This run uses the ASAP7 PDK with modified .lib files. The gates' delay, capacitance and power values were changed, so the results differ from those of the original ASAP7. The other PDK files (.lef, .gds, wire RC) are unchanged.

### config.mk
export PLATFORM = asap7
export DESIGN_NAME = fifo_wr_arbiter
export DESIGN_NICKNAME = d
export VERILOG_FILES = /design/src/rtl/fifo_wr_arbiter.sv
export SDC_FILE = /design/constraint.sdc
export NUM_CORES = 1
export LEC_CHECK = 0
export ABC_AREA = 1
export ABC_CLOCK_PERIOD_IN_PS = 560
export BUFFER_PORTS_ARGS = -buffer_cell BUFx2_ASAP7_75t_R
export CORE_MARGIN = 1
export CORE_UTILIZATION = 45
export CORNER = TC
export CTS_CLUSTER_SIZE = 16
export DETAILED_ROUTE_END_ITERATION = 7
export GPL_TIMING_DRIVEN = 0
export PLACE_DENSITY = 0.68
export SLEW_MARGIN = 20
export SYNTH_ARGS = -nofsm -noshare
export SYNTH_HDL_FRONTEND = slang
export SYNTH_SLANG_ARGS = --single-unit
export TC_NLDM_LIB_FILES = /design/modified/asap7sc7p5t_AO_RVT_TT_nldm_211120.lib /design/modified/asap7sc7p5t_INVBUF_RVT_TT_nldm_220122.lib /design/modified/asap7sc7p5t_OA_RVT_TT_nldm_211120.lib /design/modified/asap7sc7p5t_SIMPLE_RVT_TT_nldm_211120.lib /design/modified/asap7sc7p5t_SEQ_RVT_TT_nldm_220123.lib
### constraint.sdc
# times in ps, capacitances in fF
create_clock -name CLK -period 560 [get_ports CLK]
set_clock_uncertainty 5 [all_clocks]
set_input_delay 28 -clock CLK [delete_from_list [all_inputs] [get_ports CLK]]
set_output_delay 28 -clock CLK [all_outputs]
set_load 10 [all_outputs]
### src/rtl/fifo_wr_arbiter.sv
//------------------------------------------------------------------------------
// Module   : fifo_wr_arbiter
// Purpose  : Round-robin arbiter sharing the enqueue side of a single-entry
//            FIFO (D_IN/ENQ/CLR/FULL_N) between NREQ producers. Also sequences
//            FIFO flushes (RUN -> CLR -> DONE -> RUN) and keeps a saturating
//            count of accepted enqueues for debug.
// Ports    : CLK, RST (async, active-high)
//            REQ_VALID/REQ_DATA/REQ_READY : producer handshake (zero latency)
//            FIFO_D_IN/FIFO_ENQ/FIFO_FULL_N/FIFO_CLR : FIFO enqueue side
//            FLUSH_REQ/FLUSH_DONE : flush request level / completion pulse
//            GRANT_ID, BUSY, ENQ_COUNT : status
// Revision : 1.0 - initial release
//------------------------------------------------------------------------------
`default_nettype none

module fifo_wr_arbiter #(
  parameter int NREQ  = 4,
  parameter int WIDTH = 1,
  parameter int IDW   = 2
) (
  input  logic                  CLK,
  input  logic                  RST,
  input  logic [NREQ-1:0]       REQ_VALID,
  input  logic [NREQ*WIDTH-1:0] REQ_DATA,
  output logic [NREQ-1:0]       REQ_READY,
  output logic [WIDTH-1:0]      FIFO_D_IN,
  output logic                  FIFO_ENQ,
  input  logic                  FIFO_FULL_N,
  output logic                  FIFO_CLR,
  input  logic                  FLUSH_REQ,
  output logic                  FLUSH_DONE,
  output logic [IDW-1:0]        GRANT_ID,
  output logic                  BUSY,
  output logic [15:0]           ENQ_COUNT
);

  typedef enum logic [1:0] {
    S_RUN  = 2'd0,
    S_CLR  = 2'd1,
    S_DONE = 2'd2
  } state_t;

  localparam logic [IDW:0]   C_NREQ_W = (IDW+1)'(NREQ);
  localparam logic [IDW-1:0] C_LAST   = IDW'(NREQ - 1);

  state_t         state_q, state_d;
  logic [IDW-1:0] rr_q, rr_d;
  logic [15:0]    cnt_q, cnt_d;

  logic [2*NREQ-1:0] w_rot;
  logic              w_found;
  logic [IDW-1:0]    w_off;
  logic [IDW:0]      w_sum;
  logic [IDW-1:0]    w_winner;
  logic              w_enq;

  // Rotate the request vector so that the rr pointer lands at bit 0; the
  // first set bit then gives the offset of the winner from the pointer.
  always_comb begin
    w_rot   = {REQ_VALID, REQ_VALID} >> rr_q;
    w_found = 1'b0;
    w_off   = '0;
    for (int k = 0; k < NREQ; k++) begin
      if (!w_found && w_rot[k]) begin
        w_found = 1'b1;
        w_off   = IDW'(k);
      end
    end
    w_sum = {1'b0, rr_q} + {1'b0, w_off};
    if (w_sum >= C_NREQ_W) begin
      w_sum = w_sum - C_NREQ_W;
    end
    w_winner = w_sum[IDW-1:0];
  end

  // Grants only in RUN with no pending flush. RST gating keeps every output
  // at zero as soon as reset rises, before any clock edge.
  assign w_enq = !RST && (state_q == S_RUN) && !FLUSH_REQ && w_found && FIFO_FULL_N;

  assign FIFO_ENQ   = w_enq;
  assign REQ_READY  = w_enq ? (NREQ'(1) << w_winner) : '0;
  assign FIFO_D_IN  = w_enq ? REQ_DATA[int'(w_winner)*WIDTH +: WIDTH] : '0;
  assign GRANT_ID   = w_enq ? w_winner : '0;
  assign FIFO_CLR   = (state_q == S_CLR);
  assign FLUSH_DONE = (state_q == S_DONE);
  assign BUSY       = (state_q != S_RUN);
  assign ENQ_COUNT  = cnt_q;

  always_comb begin
    state_d = state_q;
    rr_d    = rr_q;
    cnt_d   = cnt_q;
    case (state_q)
      S_RUN: begin
        if (FLUSH_REQ) begin
          state_d = S_CLR;
        end else if (w_enq) begin
          rr_d = (w_winner == C_LAST) ? '0 : w_winner + 1'b1;
          if (cnt_q != 16'hFFFF) begin
            cnt_d = cnt_q + 16'd1;
          end
        end
      end
      S_CLR: begin
        cnt_d   = '0;
        state_d = S_DONE;
      end
      S_DONE: begin
        state_d = S_RUN;
      end
      default: begin
        state_d = S_RUN;
      end
    endcase
  end

  always_ff @(posedge CLK or posedge RST) begin
    if (RST) begin
      state_q <= S_RUN;
      rr_q    <= '0;
      cnt_q   <= '0;
    end else begin
      state_q <= state_d;
      rr_q    <= rr_d;
      cnt_q   <= cnt_d;
    end
  end

endmodule

`default_nettype wire

### asap7_excerpts/config.mk
# From asap7/config.mk (excerpt)
# The design's config.mk overrides what is set with ?=.
export DONT_USE_CELLS          = *x1p*_ASAP7* *xp*_ASAP7*
export DONT_USE_CELLS          += SDF* ICG*
export MIN_ROUTING_LAYER       ?= M2
export MIN_CLK_ROUTING_LAYER   ?= M4
export MAX_ROUTING_LAYER       ?= M7
### asap7_excerpts/tech.lef
# From asap7/lef/asap7_tech_1x_201209.lef (excerpt)
LAYER M1
  TYPE ROUTING ;
  DIRECTION VERTICAL ;
  PITCH 0.036 ;
  WIDTH 0.018 ;
END M1
LAYER M2
  TYPE ROUTING ;
  DIRECTION HORIZONTAL ;
  WIDTH 0.018 ;
  PITCH 0.045 0.036 ;
END M2
LAYER M3
  TYPE ROUTING ;
  DIRECTION VERTICAL ;
  PITCH 0.036 ;
  WIDTH 0.018 ;
END M3
LAYER M4
  TYPE ROUTING ;
  DIRECTION HORIZONTAL ;
  PITCH 0.048 ;
  WIDTH 0.024 ;
END M4
LAYER M5
  TYPE ROUTING ;
  DIRECTION VERTICAL ;
  PITCH 0.048 ;
  WIDTH 0.024 ;
END M5
LAYER M6
  TYPE ROUTING ;
  DIRECTION HORIZONTAL ;
  PITCH 0.064 ;
  WIDTH 0.032 ;
END M6
LAYER M7
  TYPE ROUTING ;
  DIRECTION VERTICAL ;
  PITCH 0.064 ;
  WIDTH 0.032 ;
  TYPE ROUTING ;
  DIRECTION VERTICAL ;
END M7
# From asap7/lef/asap7sc7p5t_28_R_1x_220121a.lef (excerpt)
SITE asap7sc7p5t
  CLASS CORE ;
  SIZE 0.054 BY 0.270 ;
END asap7sc7p5t
### asap7_excerpts/setRC.tcl
# From asap7/setRC.tcl (excerpt)
# kohm/um and fF/um, for estimates until the routed wires are extracted.
set_layer_rc -layer M2 -resistance 4.62311E-02 -capacitance 1.84542E-01
set_layer_rc -layer M3 -resistance 3.63251E-02 -capacitance 1.53955E-01
set_layer_rc -layer M4 -resistance 2.03083E-02 -capacitance 1.89434E-01
set_layer_rc -layer M5 -resistance 1.93005E-02 -capacitance 1.71593E-01
set_layer_rc -layer M6 -resistance 1.18619E-02 -capacitance 1.76146E-01
set_layer_rc -layer M7 -resistance 1.25311E-02 -capacitance 1.47030E-01
set_wire_rc -signal -resistance 3.23151E-02 -capacitance 1.73323E-01
set_wire_rc -clock -resistance 5.13971E-02 -capacitance 1.44549E-01
### asap7_excerpts/modified/cells.lib
/* modified .lib (not the original values) */
/* Excerpt of the modified library that the flow read. Cells: for some kinds of gate, the type with
   the most total area after synthesis of run 1. Some cells of the worst setup path after synthesis
   of run 1 are included. Delay tables are given for some arcs of that path, cut to the rows and
   columns near its slews and loads. Where several tables fit an arc's edges, the slowest sets its
   delay; tables that set no delay on this path are left out. Further tables are examples, with
   their first few index points only. Units and nominal conditions, the same in each file, are given
   once. Everything else is left out. */
/* /design/modified/asap7sc7p5t_AO_RVT_TT_nldm_211120.lib (modified) */
library (asap7sc7p5t_AO_RVT_TT_nldm_211120) {
  delay_model : table_lookup;
  capacitive_load_unit (1,ff);
  leakage_power_unit : "1pW";
  time_unit : "1ps";
  voltage_unit : "1V";
  nom_voltage : 0.7;
  lu_table_template (delay_template_7x7_x1) {
    variable_1 : input_net_transition;
    variable_2 : total_output_net_capacitance;
  }
  cell (AOI21x1_ASAP7_75t_R) {
    area : 0.11664;
    leakage_power () {
      value : 66.0187;
    }
    pin (Y) {
      direction : output;
      function : "(!A1 * !B) + (!A2 * !B)";
      timing () {
        related_pin : "A2";
        timing_sense : negative_unate;
        timing_type : combinational;
        cell_rise (delay_template_7x7_x1) {
          index_1 ("5, 10, 20");
          index_2 ("5.76, 11.52, 23.04");
          values ( \
            "33.726, 58.8912, 109.186", \
            "35.3454, 60.5195, 110.791", \
            "38.414, 63.5846, 113.886" \
          );
        }
      }
    }
    pin (A1) {
      direction : input;
      capacitance : 1.17927;
    }
    pin (A2) {
      direction : input;
      capacitance : 1.02109;
    }
    pin (B) {
      direction : input;
      capacitance : 1.20243;
    }
  }
}
/* /design/modified/asap7sc7p5t_INVBUF_RVT_TT_nldm_220122.lib (modified) */
library (asap7sc7p5t_INVBUF_RVT_TT_nldm_211120) {
  lu_table_template (delay_template_7x7_x1) {
    variable_1 : input_net_transition;
    variable_2 : total_output_net_capacitance;
  }
  cell (BUFx12f_ASAP7_75t_R) {
    area : 0.26244;
    leakage_power () {
      value : 589.352;
    }
    pin (Y) {
      direction : output;
      function : "A";
      timing () {
        related_pin : "A";
        timing_sense : positive_unate;
        timing_type : combinational;
        cell_fall (delay_template_7x7_x1) {
          index_1 ("20, 40, 80");
          index_2 ("11.52, 23.04");
          values ( \
            "30.6953, 35.7252", \
            "38.4319, 43.6008", \
            "49.1432, 54.5445" \
          );
        }
      }
    }
    pin (A) {
      direction : input;
      capacitance : 3.0926;
    }
  }
  cell (INVx1_ASAP7_75t_R) {
    area : 0.04374;
    leakage_power () {
      value : 20.9751;
    }
    pin (Y) {
      direction : output;
      function : "!A";
      timing () {
        related_pin : "A";
        timing_sense : negative_unate;
        timing_type : combinational;
        cell_rise (delay_template_7x7_x1) {
          index_1 ("5, 10, 20");
          index_2 ("0.72, 1.44");
          values ( \
            "5.04222, 7.18411", \
            "6.35053, 8.47961", \
            "8.46304, 11.1461" \
          );
        }
      }
    }
    pin (A) {
      direction : input;
      capacitance : 0.849301;
    }
  }
}
/* /design/modified/asap7sc7p5t_OA_RVT_TT_nldm_211120.lib (modified) */
library (asap7sc7p5t_OA_RVT_TT_nldm_211120) {
  lu_table_template (delay_template_7x7_x1) {
    variable_1 : input_net_transition;
    variable_2 : total_output_net_capacitance;
  }
  cell (OAI21x1_ASAP7_75t_R) {
    area : 0.11664;
    leakage_power () {
      value : 71.4434;
    }
    pin (Y) {
      direction : output;
      function : "(!A1 * !A2) + (!B)";
      timing () {
        related_pin : "A1";
        timing_sense : negative_unate;
        timing_type : combinational;
        cell_rise (delay_template_7x7_x1) {
          index_1 ("5, 10");
          index_2 ("0.72, 1.44, 2.88");
          values ( \
            "13.3278, 17.004, 24.3", \
            "15.2847, 18.9978, 26.3399" \
          );
        }
      }
    }
    pin (A1) {
      direction : input;
      capacitance : 1.3905;
    }
    pin (A2) {
      direction : input;
      capacitance : 1.19062;
    }
    pin (B) {
      direction : input;
      capacitance : 1.56336;
    }
  }
}
/* /design/modified/asap7sc7p5t_SIMPLE_RVT_TT_nldm_211120.lib (modified) */
library (asap7sc7p5t_SIMPLE_RVT_TT_nldm_211120) {
  lu_table_template (delay_template_7x7_x1) {
    variable_1 : input_net_transition;
    variable_2 : total_output_net_capacitance;
  }
  power_lut_template (power_template_7x7_x1) {
    variable_1 : input_transition_time;
    variable_2 : total_output_net_capacitance;
  }
  cell (AND2x2_ASAP7_75t_R) {
    area : 0.08748;
    leakage_power () {
      value : 59.9144;
    }
    pin (Y) {
      direction : output;
      function : "(A * B)";
      timing () {
        related_pin : "A";
        timing_sense : positive_unate;
        timing_type : combinational;
        cell_rise (delay_template_7x7_x1) {
          index_1 ("5, 10, 20");
          index_2 ("1.44, 2.88, 5.76");
          values ( \
            "20.014, 23.7046, 30.1166", \
            "21.2616, 24.941, 31.3777", \
            "23.6393, 27.3124, 33.7327" \
          );
        }
      }
    }
    pin (A) {
      direction : input;
      capacitance : 0.608991;
    }
    pin (B) {
      direction : input;
      capacitance : 0.663166;
    }
  }
  cell (NAND2x1_ASAP7_75t_R) {
    area : 0.08748;
    leakage_power () {
      value : 60.2154;
    }
    pin (Y) {
      direction : output;
      function : "(!A) + (!B)";
      timing () {
        related_pin : "B";
        timing_sense : negative_unate;
        timing_type : combinational;
        cell_fall (delay_template_7x7_x1) {
          index_1 ("20, 40");
          index_2 ("0.72, 1.44, 2.88");
          values ( \
            "8.78559, 11.2736, 15.2613", \
            "11.0972, 14.5333, 19.9237" \
          );
        }
      }
      internal_power () {
        related_pin : "B";
        rise_power (power_template_7x7_x1) {
          index_1 ("5, 10");
          index_2 ("0.72, 1.44, 2.88");
          values ( \
            "0.16675, 0.173383, 0.178755", \
            "0.16019, 0.165387, 0.171398" \
          );
        }
      }
    }
    pin (A) {
      direction : input;
      capacitance : 1.26743;
    }
    pin (B) {
      direction : input;
      capacitance : 1.26762;
    }
  }
  cell (NOR2x1_ASAP7_75t_R) {
    area : 0.08748;
    leakage_power () {
      value : 43.4933;
    }
    pin (Y) {
      direction : output;
      function : "(!A * !B)";
    }
    pin (A) {
      direction : input;
      capacitance : 1.35184;
    }
    pin (B) {
      direction : input;
      capacitance : 1.37319;
    }
  }
  cell (NOR2x2_ASAP7_75t_R) {
    area : 0.1458;
    pin (Y) {
      direction : output;
      function : "(!A * !B)";
      timing () {
        related_pin : "B";
        timing_sense : negative_unate;
        timing_type : combinational;
        cell_rise (delay_template_7x7_x1) {
          index_1 ("5, 10, 20, 40");
          index_2 ("2.88, 5.76");
          values ( \
            "10.5757, 15.9911", \
            "12.101, 17.5306", \
            "15.0494, 20.4804", \
            "19.266, 26.2721" \
          );
        }
      }
    }
    pin (A) {
      direction : input;
      capacitance : 2.60657;
    }
    pin (B) {
      direction : input;
      capacitance : 2.76862;
    }
  }
  cell (OR2x6_ASAP7_75t_R) {
    area : 0.17496;
    pin (Y) {
      direction : output;
      function : "(A) + (B)";
      timing () {
        related_pin : "A";
        timing_sense : positive_unate;
        timing_type : combinational;
        cell_fall (delay_template_7x7_x1) {
          index_1 ("10, 20, 40");
          index_2 ("2.88, 5.76, 11.52");
          values ( \
            "20.8358, 23.0986, 26.6285", \
            "23.147, 25.3613, 28.9205", \
            "28.2277, 30.4299, 33.988" \
          );
        }
      }
    }
    pin (A) {
      direction : input;
      capacitance : 1.35229;
    }
    pin (B) {
      direction : input;
      capacitance : 1.33388;
    }
  }
  cell (OR3x1_ASAP7_75t_R) {
    area : 0.08748;
    leakage_power () {
      value : 42.4782;
    }
    pin (Y) {
      direction : output;
      function : "(A) + (B) + (C)";
      internal_power () {
        related_pin : "C";
        rise_power (power_template_7x7_x1) {
          index_1 ("5, 10");
          index_2 ("0.72, 1.44, 2.88");
          values ( \
            "0.0647209, 0.0674288, 0.0697651", \
            "0.0623347, 0.0649922, 0.0677524" \
          );
        }
      }
    }
    pin (A) {
      direction : input;
      capacitance : 0.786707;
    }
    pin (B) {
      direction : input;
      capacitance : 0.735572;
    }
    pin (C) {
      direction : input;
      capacitance : 0.735953;
    }
  }
  cell (TIEHIx1_ASAP7_75t_R) {
    area : 0.04374;
    leakage_power () {
      value : 0.333197;
    }
    pin (H) {
      direction : output;
      function : "1";
    }
  }
  cell (XOR2x2_ASAP7_75t_R) {
    area : 0.16038;
    leakage_power () {
      value : 186.65;
    }
    pin (Y) {
      direction : output;
      function : "(A * !B) + (!A * B)";
      timing () {
        related_pin : "A";
        timing_sense : negative_unate;
        timing_type : combinational;
        when : "B";
        cell_rise (delay_template_7x7_x1) {
          index_1 ("10, 20, 40");
          index_2 ("2.88, 5.76, 11.52");
          values ( \
            "39.4832, 46.3307, 58.8084", \
            "42.8593, 49.6951, 62.2098", \
            "48.3393, 55.1801, 67.6721" \
          );
        }
      }
    }
    pin (A) {
      direction : input;
      capacitance : 0.84717;
    }
    pin (B) {
      direction : input;
      capacitance : 0.894269;
    }
  }
}
/* /design/modified/asap7sc7p5t_SEQ_RVT_TT_nldm_220123.lib (modified) */
library (asap7sc7p5t_SEQ_RVT_TT_nldm_220123) {
  lu_table_template (delay_template_7x7) {
    variable_1 : input_net_transition;
    variable_2 : total_output_net_capacitance;
  }
  power_lut_template (passive_power_template_7x1) {
    variable_1 : input_transition_time;
  }
  cell (DFFASRHQNx1_ASAP7_75t_R) {
    area : 0.37908;
    leakage_power () {
      value : 141.392;
    }
    pin (QN) {
      direction : output;
      function : "IQN";
      timing () {
        related_pin : "CLK";
        timing_sense : non_unate;
        timing_type : rising_edge;
        cell_fall (delay_template_7x7) {
          index_1 ("5, 10, 20");
          index_2 ("5.76, 11.52");
          values ( \
            "53.2259, 67.4916", \
            "54.3672, 68.636", \
            "56.5869, 70.8569" \
          );
        }
      }
    }
    pin (CLK) {
      direction : input;
      capacitance : 0.499931;
      internal_power () {
        when : "(!D * !RESETN * !SETN * !QN)";
        rise_power (passive_power_template_7x1) {
          index_1 ("5, 10");
          values ( \
            "0.144188, 0.142618" \
          );
        }
      }
    }
    pin (D) {
      direction : input;
      capacitance : 0.606613;
    }
    pin (RESETN) {
      direction : input;
      capacitance : 0.798973;
    }
    pin (SETN) {
      direction : input;
      capacitance : 1.16581;
    }
    ff (IQN,IQNN) {
      clear : "!SETN";
      clocked_on : "CLK";
      next_state : "!D";
      preset : "!RESETN";
    }
  }
}
Results with the modified .lib:
Use of the excerpt's cells after synthesis of run 1
{"cell_type": "DFFASRHQNx1", "count": 20, "area_um2": 7.582}
{"cell_type": "NAND2x1", "count": 41, "area_um2": 3.587}
{"cell_type": "OR3x1", "count": 18, "area_um2": 1.575}
{"cell_type": "INVx1", "count": 34, "area_um2": 1.487}
{"cell_type": "AOI21x1", "count": 11, "area_um2": 1.283}
{"cell_type": "XOR2x2", "count": 8, "area_um2": 1.283}
{"cell_type": "NOR2x1", "count": 11, "area_um2": 0.962}
{"cell_type": "OAI21x1", "count": 7, "area_um2": 0.816}
{"cell_type": "BUFx12f", "count": 3, "area_um2": 0.787}
{"cell_type": "AND2x2", "count": 7, "area_um2": 0.612}
{"cell_type": "NOR2x2", "count": 2, "area_um2": 0.292}
{"cell_type": "OR2x6", "count": 1, "area_um2": 0.175}
{"cell_type": "TIEHIx1", "count": 1, "area_um2": 0.044}
{"cell_type": "other types (14)", "count": 41, "area_um2": 5.293}
{"cell_type": "all cells", "count": 205, "area_um2": 25.777}

Cell delays on the worst setup path before layout of run 1
Ideal clock, no wire load.
{"block": "synth_path_start", "kind": "register to output", "launch_clk_at_ps": 0.0}
{"cell_type": "DFFASRHQNx1", "arc": "CLK to QN", "edges": "rise to fall", "input_transition_ps": 0.0, "load_fF": 5.96, "cell_delay_ps": 52.6}
{"cell_type": "BUFx12f", "arc": "A to Y", "edges": "fall to fall", "input_transition_ps": 38.0, "load_fF": 14.29, "cell_delay_ps": 38.9}
{"cell_type": "OR2x6", "arc": "A to Y", "edges": "fall to fall", "input_transition_ps": 19.0, "load_fF": 4.72, "cell_delay_ps": 24.3}
{"cell_type": "NAND3x2", "arc": "B to Y", "edges": "fall to rise", "input_transition_ps": 10.6, "load_fF": 2.61, "cell_delay_ps": 14.6}
{"cell_type": "NAND2x2", "arc": "B to Y", "edges": "rise to fall", "input_transition_ps": 22.3, "load_fF": 3.61, "cell_delay_ps": 12.8}
{"cell_type": "NOR2x2", "arc": "B to Y", "edges": "fall to rise", "input_transition_ps": 15.3, "load_fF": 5.38, "cell_delay_ps": 18.4}
{"cell_type": "NAND2x1", "arc": "B to Y", "edges": "rise to fall", "input_transition_ps": 26.9, "load_fF": 2.11, "cell_delay_ps": 14.5}
{"cell_type": "XOR2x2", "arc": "A to Y", "edges": "fall to rise", "input_transition_ps": 17.6, "load_fF": 3.14, "cell_delay_ps": 42.7}
{"cell_type": "NAND2x1", "arc": "B to Y", "edges": "rise to fall", "input_transition_ps": 21.0, "load_fF": 1.02, "cell_delay_ps": 10.0}
{"cell_type": "AOI21x1", "arc": "A2 to Y", "edges": "fall to rise", "input_transition_ps": 11.4, "load_fF": 11.93, "cell_delay_ps": 62.7}
{"cell_type": "NAND2x1", "arc": "A to Y", "edges": "rise to fall", "input_transition_ps": 122.2, "load_fF": 1.22, "cell_delay_ps": 18.4}
{"cell_type": "NAND2x1", "arc": "A to Y", "edges": "fall to rise", "input_transition_ps": 21.2, "load_fF": 10.00, "cell_delay_ps": 45.9}
{"block": "synth_capture", "arrival_ps": 355.7, "required_time_ps": 527.0, "setup_slack_ps": 171.3}

Results with the modified .lib:
==> results of run 1 <==
-- layer usage --
metal  vias up  wire (um)
M1         737          -
M2         970        166
M3          78        218
M4          24         30
M5           0         18
M6           0          0
M7           -          0
-- registers in the layout, indices dropped and copies added, names as in the netlist --
| register | count |
|---|---|
| ENQ_COUNT | 16 |
| state_q | 2 |
| rr_q | 2 |
-- layout make-up --
cell class	count	area, sq um
Tie cell	20	0.8748
Buffer	3	0.7873
Clock buffer	3	0.2187
Multi-Input combinational cell	143	15.59
Timing Repair Buffer	39	2.843
Sequential cell	20	7.582
Inverter	38	1.779
Fill cell	325	23.47
Tap cell	54	1.575
-- worst paths after layout --
| kind | end | cells after the start | from |
|---|---|---|---|
| max reg2reg | ENQ_COUNT[13] | 13 | rr_q[0] |
| min reg2reg | ENQ_COUNT[12] | 1 | ENQ_COUNT[12] |
| max | FIFO_D_IN | 13 | rr_q[0] |
| max in group asynchronous | ENQ_COUNT[9] | 2 | RST |
| min | state_q[0] | 2 | RST |
| min in group CLK | state_q[0] | 4 | FLUSH_REQ |
-- where the power goes --
part	internal [mW]	switching, mW	total (mW)	leakage, nW
combinational	0.0510	0.134	0.185	12.7
clock	0.00439	0.0130	0.0174	0.147
sequential	0.0183	0.00736	0.0257	1.46
total	0.0737	0.155	0.228	14.3
-- cells by family after synthesis --
| group | after synthesis |
|---|---|
| compound gates | 24 |
| xor+xnor | 8 |
| buf+inv | 41 |
| flops | 20 |
| other cells | 1 |
| simple gates | 111 |
-- placed cells by master (no fill, tap or decap), types with 3 or more instances in the layout --
cell type / synthesis / layout
TIEHIx1: 1 / 20
NAND2x1: 41 / 41
NAND2x2: 9 / 9
AO21x1: 5 / 5
XOR2x2: 8 / 8
BUFx12f: 3 / 3
OAI21x1: 7 / 7
OR2x4: 3 / 3
DFFASRHQNx1: 20 / 20
AOI21x1: 11 / 11
NOR2x1: 11 / 11
BUFx2: 0 / 42
NAND3x1: 11 / 11
AND3x1: 3 / 3
OR3x1: 18 / 18
INVx1: 34 / 34
AND2x2: 7 / 7
-- through the flow --
| stage | instances | area [sq um] |
|---|---|---|
| global route | 320 | 31.24 |
| finish | 320 | 31.24 |
| detailed placement | 316 | 30.95 |
| floorplan | 224 | 26.61 |
| CTS | 320 | 31.24 |
| global placement | 316 | 30.95 |
==> impl_results.md, run 1 <==
* Cell Area, Synth at 25.78 sq um
* Number of clock sinks at 20
* Final setup vio count at 0
* Count leader, synth: NAND2x1
* Row cnt at 27
* Die ar. at 91.55 sq um
* Synth warn at 1
* Clock Pin Slew Worst Setup and Hold Paths at 42 ps
* Compound-Gate Fraction of Synth Area at 10.24%
* DRT iter0 DRCs at 33
* Final TNS setup at 0 ps
* Routed length per instance at 1.353 um
* Gr busiest metal: M3
* Buffers & Inverters on Critical Path at 3
* Status: complete, no violations
* Main area contributors after synthesis: DFFASRHQNx1, NAND2x1, NAND3x1
* Vias in the first global route at 1718
* Simple-gate share of the synthesized area at 45.25%
* WHS at 3.350 ps
* Post-synth top area share at 29.41%
* Drt drc at 0
* First-pass DRT Iterations at 4
* Top cells by count, synth: NAND2x1, INVx1, DFFASRHQNx1, OR3x1
* CTS Hold Bufs at 1
* Post-DP HPWL at 358 um
* Sequential area share after synthesis at 29.41%
* Largest family of logic cells by synthesized area: simple AND/OR/NAND/NOR gates
* DR vias/cell at 5.653
* Max frequency at 2246 MHz
* Largest net degree at the start of global routing at 22
* Min Clock Period, post-route at 445.3 ps
* CP startpoint kind: flop
* Total CTS buffers at 3
* Tightest Pin Transition at 131.5 ps
* Post-CTS Setup Bufs at 0
* Peak supply drop at 1.609 mV
* Final hold vios at 0
* Global Route M4 Usage at 1.608%
* IO Port Bufs at 38
* RSZ-0062 raised after global routing: no
* Post-synth cell types at 27
* Utilization after layout at 57.10%
* Flop2flop setup slack at 208 ps
* Root Driver: BUFx2
* Maximum clock path buffer count at 2
* CTS resizes at 0
* CTS tree: built
* Critical Path Max Stage Delay at 61 ps
* H-Tree Depth at 1
* Setup crit end kind: output pin
* Final net count at 280
* Via count at 1809
* Xor/xnor share of the synthesized area at 4.977%
* CP delay by family, top: simple AND/OR/NAND/NOR gates
* Grt M2 use at 12.73%
* Pre-CTS WS at 186.2 ps
* Global Route Usage Sum at 6.148%
* Worst slew margin at 58.91%
* Slowest-stage cell, CP: DFFASRHQNx1
* Syn Inst Count at 205
* Critical Path AT at 412 ps
* Antenna diode count at 0
* CP most frequent cell: NAND2x1
* Cell taking the most area after synthesis: DFFASRHQNx1
* Crit path cell chain: BUFx12f -> NAND2x1 -> NAND3x1 -> NAND2x2 -> NAND2x1 -> AOI21x1 -> XOR2x2 -> INVx1 -> NAND2x1 -> NAND2x1 -> NAND2x1 -> NAND2x1 -> BUFx2
* Post-synthesis register bit count at 20
* Worst-path fanout max at 10
* Fin crit share at 79.51%
* Gr ovfl total at 0
* M3 usage at 12.99%
* Initial Utilization at 47.11%
* Worst min path class: primary input to async pin
* Max-cap violation count at 0
* Worst skew pair latency at 63 ps
* Post-synthesis adder-cell area fraction at 0%
* Die X at 9.568 um
* Worst path required time at 527 ps
* Setup Crit Path Kind: flop to output pin
* Total power at 0.2284 mW
* Asr flop ratio synth at 100.0%
* Final Slew Violations at 0
* First-pass GRT wire length at 729 um
* Die H at 9.568 um
* Post-synth top flop: DFFASRHQNx1
* Final ANT Viol Nets at 0
* Leak at 14.29 nW
* PwrDens at 7311 nW/um^2
* Layout cell share with drive strength beyond 1 at 31.58%
* Mean Syn Cell Area at 0.1257 sq um
* Drt total wl at 433 um
* # IOs at 39
* Setup ws final at 114.7 ps
* GP Congestion at 0.5134
* Placeable Area at 54.72 sq um
* Synth-to-layout area growth at 21.21%
Note: power is estimated with default switching activity, not from simulation.
==> run 2, diff against run 1 <==
- ABC_CLOCK_PERIOD_IN_PS: 560 -> 400
- PLACE_DENSITY: 0.68 -> 0.71
- clock period: 560 -> 400 ps (I/O delays scaled with it)
Results with the modified .lib:
==> run 2 against run 1 <==
Effect of this change: the flow now finishes with violations (setup timing); die area unchanged; largest cell class unchanged; critical path type unchanged; clock-buffer cell count unchanged; register-to-register slack got worse by 170 ps; sequential power increased by 46%; wire length increased by 6.5%.
==> impl_results.md, run 2 (synthesis gave the netlist of run 1 again) <==
* Status: finished with violations
* Failing checks: setup timing
* Clock Pin Slew Worst Setup and Hold Paths at 42 ps
* Final Slew Violations at 0
* Row cnt at 27
* DR vias/cell at 5.601
* Initial Utilization at 47.11%
* Maximum clock path buffer count at 2
* Drt drc at 0
* IO Port Bufs at 38
* Vias in the first global route at 1783
* Dpl cells at 316
* GP Congestion at 0.5011
* Placeable Area at 54.72 sq um
* Commonest non-fill, non-tap cells in the layout: NAND2x1, BUFx2, INVx1, DFFASRHQNx1, TIEHIx1
* Final hold vios at 0
* DRT iter0 DRCs at 18
* Final net count at 286
* Global Route Usage Sum at 6.501%
* Number of clock sinks at 20
* Largest register FFs at 16
* Final setup vio count at 6
* Tightest Pin Transition at 136.0 ps
* Worst skew pair latency at 63 ps
* # fillers at 325
* Peak supply drop at 2.505 mV
* Die H at 9.568 um
* Max-cap violation count at 0
* Die ar. at 91.55 sq um
* First-pass GRT wire length at 769 um
* Largest net degree at the start of global routing at 22
* Multi-input gate area at 15.89 sq um
* Utilization after layout at 59.77%
* Pre-CTS WS at 36.87 ps
* Non-filler cells, final at 326
* Synth-to-layout area growth at 26.87%
* Fin crit share at 106.1%
* Routed length per instance at 1.414 um
* Worst path required time at 375 ps
* Worst slew margin at 57.50%
* Layout cell share with drive strength beyond 1 at 34.93%
* Via count at 1826
* Register area at 7.582 sq um
* CP startpoint kind: flop
* Drt total wl at 461 um
* Root Driver: BUFx2
* Worst min path class: primary input to flop
* Antenna diode count at 0
* # IOs at 39
* Min Clock Period, post-route at 424.6 ps
* Critical Path AT at 400 ps
* Final TNS setup at -121.6 ps
* Commonest non-fill, non-tap cell in the layout: NAND2x1
* Worst-path fanout max at 6
* RSZ-0062 raised after global routing: yes
* Leak at 16.50 nW
* Max frequency at 2355 MHz
* Setup ws final at -24.60 ps
* WHS at 2.652 ps
* First-pass DRT Iterations at 2
* CTS tree: built
* Post-DP HPWL at 360.5 um
* H-Tree Depth at 1
* Setup Crit Path Kind: flop to output pin
* Setup crit end kind: output pin
* Final ANT Viol Nets at 0
* Die X at 9.568 um
* PwrDens at 10580 nW/um^2
* Gr ovfl total at 0
* Total CTS buffers at 3
-- run 2: changes by cell type in the layout (fill, tap and decap cells not counted), sizes merged --
| cell | previous run | this run |
|---|---|---|
| BUF | 45 | 51 |
-- run 2: timing repair --
action / CTS / global route
hold endpoints to repair: 21 / 0
pin swaps: 9 / 5
setup endpoints to repair: 7 / 7
setup buffers: 4 / 0
resized for setup: 22 / 5
hold buffers: 2 / 0
gates cloned: 1 / 0
-- run 2: routing by layer --
| metal | global-route usage [%] | wire length [um] | up-vias |
|---|---|---|---|
| M7 | 0 | 0 | - |
| M1 | - | - | 749 |
| M5 | 2.015 | 15 | 0 |
| M4 | 2.021 | 34 | 21 |
| M2 | 13.17 | 170 | 979 |
| M3 | 14.18 | 240 | 77 |
| M6 | 0 | 0 | 0 |
-- run 2: report_power, final --
group	total, mW	internal [mW]	switching, mW
sequential	0.0375	0.0256	0.0119
clock	0.0245	0.00615	0.0184
combinational	0.284	0.0844	0.200
total	0.346	0.116	0.230
-- run 2: stage by stage --
step | area (sq um) | power, mW
4_1_cts | 32.41 | 0.3426
5_1_grt | 32.70 | 0.3596
3_5_place_dp | 30.95 | 0.2970
2_1_floorplan | 26.61 | 0.2728
6_report | 32.70 | 0.3460
3_3_place_gp | 30.95 | 0.2952
-- run 2: worst max-delay path, stage by stage, from the launching register on --
cell and delay [ps]:
DFFASRHQNx1 68, BUFx12f 40, OR2x6 25, NAND3x2 15, NAND2x2 13, NOR2x2 20
NAND2x1 15, XOR2x2 45, NAND2x1 11, AOI21x1 22, NAND2x1 13, NAND2x1 15
BUFx6f 32
-- run 2: path summary, 6_finish.rpt --
path / depth (start not counted) / slack [ps] / startpoint / to
setup / recovery: 12 / -25 / rr_q[0] / FIFO_D_IN
hold / removal: 4 / 3 / FLUSH_REQ / state_q[0]
setup reg to reg: 12 / 42 / rr_q[0] / ENQ_COUNT[10]
hold reg to reg: 1 / 41 / ENQ_COUNT[8] / ENQ_COUNT[8]
max in group asynchronous: 3 / 345 / RST / ENQ_COUNT[11]
min in group asynchronous: 3 / 19 / RST / ENQ_COUNT[14]
-- run 2: cell type report --
cell class	instances	share of cell area, %
buffer	3	2.407
clock buffer	3	0.6687
inverter	38	5.528
multi-input combinational	143	48.60
sequential	20	23.18
tap	54	4.815
tie	20	2.675
timing repair buffer	45	12.13
==> run 3, diff against run 2 <==
- ABC_AREA: 1 -> default
- PLACE_DENSITY: 0.71 -> 0.73
Results with the modified .lib:
==> run 3 against run 2 <==
Effect of this change: the run now ends clean; via count fell by 12%; synthesized cell count down 24%; combinational power fell by 72%; clock-buffer cell count unchanged; maximum frequency up 9.9%; cell count is 17% lower; wire length shrank 15%; power shrank 59%; non-clock buffer count rose by 1; worst hold slack better by 15 ps; highest routed layer unchanged.
==> impl_results.md, run 3 <==
* # fillers at 256
* Final setup vio count at 0
* CP startpoint kind: flop
* Post-synth top area share at 37.09%
* Largest net degree at the start of global routing at 22
* Worst reg-to-reg path cell count at 6
* Dpl cells at 259
* Main area contributors after synthesis: DFFASRHQNx1, INVx1, OA211x2
* Die X at 8.739 um
* Clk network pwr share at 19.1%
* Fin crit share at 96.54%
* NetSw at 0.08616 mW
* First-pass DRT Iterations at 2
* Post-synthesis register bit count at 20
* Maximum clock path buffer count at 2
* Global Route M4 Usage at 2.466%
* Net Sw Frac at 60.59%
* Gr ovfl total at 0
* Worst slew margin at 55.92%
* Status: complete, no violations
* Synth warn at 1
* Final TNS setup at 0 ps
* Final ANT Viol Nets at 0
* DR vias/cell at 5.985
* DRT iter0 DRCs at 20
* Mean Syn Cell Area at 0.1319 sq um
* IO Port Bufs at 37
* CTS tree: built
* Non-filler cells, final at 269
* Min Clock Period, post-route at 386.2 ps
* Die H at 8.739 um
* CP most frequent cell: OA211x2
* FF-to-FF Start: ENQ_COUNT[9]
* Row cnt at 24
* H-Tree Depth at 1
* GP Congestion at 0.4911
* Worst-path fanout max at 8
* Critical Path Max Stage Delay at 67 ps
* WHS at 18.03 ps
* Internal cell power at 0.05604 mW
* RSZ-0062 raised after global routing: no
* Sequential area share after synthesis at 37.09%
* Commonest non-fill, non-tap cells in the layout: BUFx2, INVx1, DFFASRHQNx1, TIEHIx1, AO21x1
* Via count at 1610
* Slowest-stage cell, CP: DFFASRHQNx1
* Drt drc at 0
* Clock Pin Slew Worst Setup and Hold Paths at 50 ps
* Global Route Usage Sum at 6.359%
* Peak supply drop at 1.221 mV
* Initial Utilization at 47.11%
* Routed length per instance at 1.450 um
* Flop2flop setup slack at 89 ps
* Placed Area at 25.37 sq um
* Post-DP HPWL at 302.9 um
* Final Cell Area at 26.16 sq um
* Asr flop ratio synth at 100.0%
* Top cells by count, synth: INVx1, DFFASRHQNx1, AO21x1, NOR2x1, OA211x2
* Die ar. at 76.37 sq um
* M3 usage at 12.19%
* Total CTS buffers at 3
* Grt M2 use at 14.11%
* Worst min path class: primary input to async pin
* Setup Crit Path Kind: flop to output pin
* Synth-to-layout area growth at 27.96%
* Final Slew Violations at 0
* PwrDens at 5437 nW/um^2
* Count leader, synth: INVx1
* Seq pwr share at 25.1%
* Commonest non-fill, non-tap cell in the layout: BUFx2
* Leak at 11.44 nW
* Vias in the first global route at 1504
* Gr busiest metal: M2
* Worst skew pair latency at 66 ps
* Critical Path AT at 361 ps
* Final hold vios at 0
* Cell Area, Synth at 20.44 sq um
* Root Driver: BUFx2
* First-pass GRT wire length at 640 um
* Combinational power share at 55.9%
* Crit path cell chain: AOI221x1 -> OA211x2 -> AO211x2 -> OA211x2 -> BUFx3
* Number of clock sinks at 20
* Worst path required time at 375 ps
* Crit Reg-Reg Endpoint: ENQ_COUNT[4]
* Setup crit end kind: output pin
* Drt total wl at 390 um
* Tightest Pin Transition at 141.1 ps
* Syn Inst Count at 155
* CP delay by family, top: compound AO/OA/AOI/OAI gates
* Largest register FFs at 16
* Post-synth cell types at 32
* Layout cell share with drive strength beyond 1 at 38.46%
* # IOs at 39
* Cell taking the most area after synthesis: DFFASRHQNx1
* Placeable Area at 43.39 sq um
* Post-synth top flop: DFFASRHQNx1
* Buffers & Inverters on Critical Path at 1
* Final net count at 234
* Antenna diode count at 0
* Max-cap violation count at 0
* Max frequency at 2590 MHz
## run 3: cell count changes after synthesis, sizes merged, moves of 3 or more
cell	before	now
XOR2	8	0
AO22	0	3
AO21	5	12
OR3	18	8
NOR2	13	10
NAND2	50	5
NOR3	0	4
AND3	3	6
AOI21	11	5
NAND3	12	2
BUF	3	6
OA21	1	4
INV	38	29
OA211	0	9
## run 3: worst max-delay path by stage
stage | cells past startpoint | from | endpoint | slack (ps)
global placement | 6 | rr_q[0] | FIFO_D_IN | 53
global route | 5 | rr_q[0] | FIFO_D_IN | 2
floorplan | 6 | RST | ENQ_COUNT[1] | 91
detailed placement | 6 | rr_q[0] | FIFO_D_IN | 51
CTS | 5 | rr_q[0] | FIFO_D_IN | 7
finish | 5 | rr_q[0] | FIFO_D_IN | 14
## run 3: timing repair
item,CTS,global route
setup buffers,2,2
pin swaps,2,0
gates resized for setup,1,0
endpoints found under the setup margin,1,2
hold endpoints to repair,21,0
hold buffers,3,0
## run 3: worst reg2reg max path, delay by kind of cell (launching register included)
kind            cells  stage delay, ps
simple gates        4             148
flops               1              59
compound gates      1              47
buf+inv             1              42
## run 3: metrics by stage
stage                     worst slack [ps]  utilization [%]  power, mW
after CTS                            7.102            59.88     0.1389
after global placement               53.15            58.47     0.1083
after detailed placement             51.17            58.47     0.1090
after floorplan                      91.22                -    0.09666
after global routing                 1.737            60.28     0.1485
final                                13.83            60.28     0.1422
## run 3: final cells by class
type	instances	area, sq um	share of cell area [%]
clock inverters	1	0.05832	0.2230
well taps	48	1.400	5.351
clock buffers	3	0.2187	0.8361
multi-input cells	99	10.83	41.42
flip-flops and latches	20	7.582	28.99
inverters	29	1.268	4.850
plain buffers	5	0.6415	2.453
tie cells	20	0.8748	3.344
repair buffers	44	3.281	12.54
## run 3: routing by layer
layer	wire (um)	up-vias	part of all wire, %
M7	0	-	0
M6	0	0	0
M5	23	0	5.9
M4	29	26	7.4
M3	182	73	47
M2	155	873	40
M1	-	638	-
## run 3: kinds of logic after synthesis
logic type	Yosys count	synth area share [%]
DFF	20	37.09
and+or+nand+nor	53	26.39
adders and majority gates	1	0.6419
xor gates and xnor gates	2	1.569
AOI/OAI and AO/OA	43	24.39
other	1	0.2140
buffers and inverters	35	9.700
## run 3: power groups by stage
stage               sequential (mW)  combinational, mW  clock (mW)
global route                 0.0362             0.0830      0.0294
floorplan                    0.0308             0.0658           0
detailed placement           0.0317             0.0773           0
global placement             0.0316             0.0767           0
CTS                          0.0363             0.0751      0.0275
finish                       0.0356             0.0795      0.0271
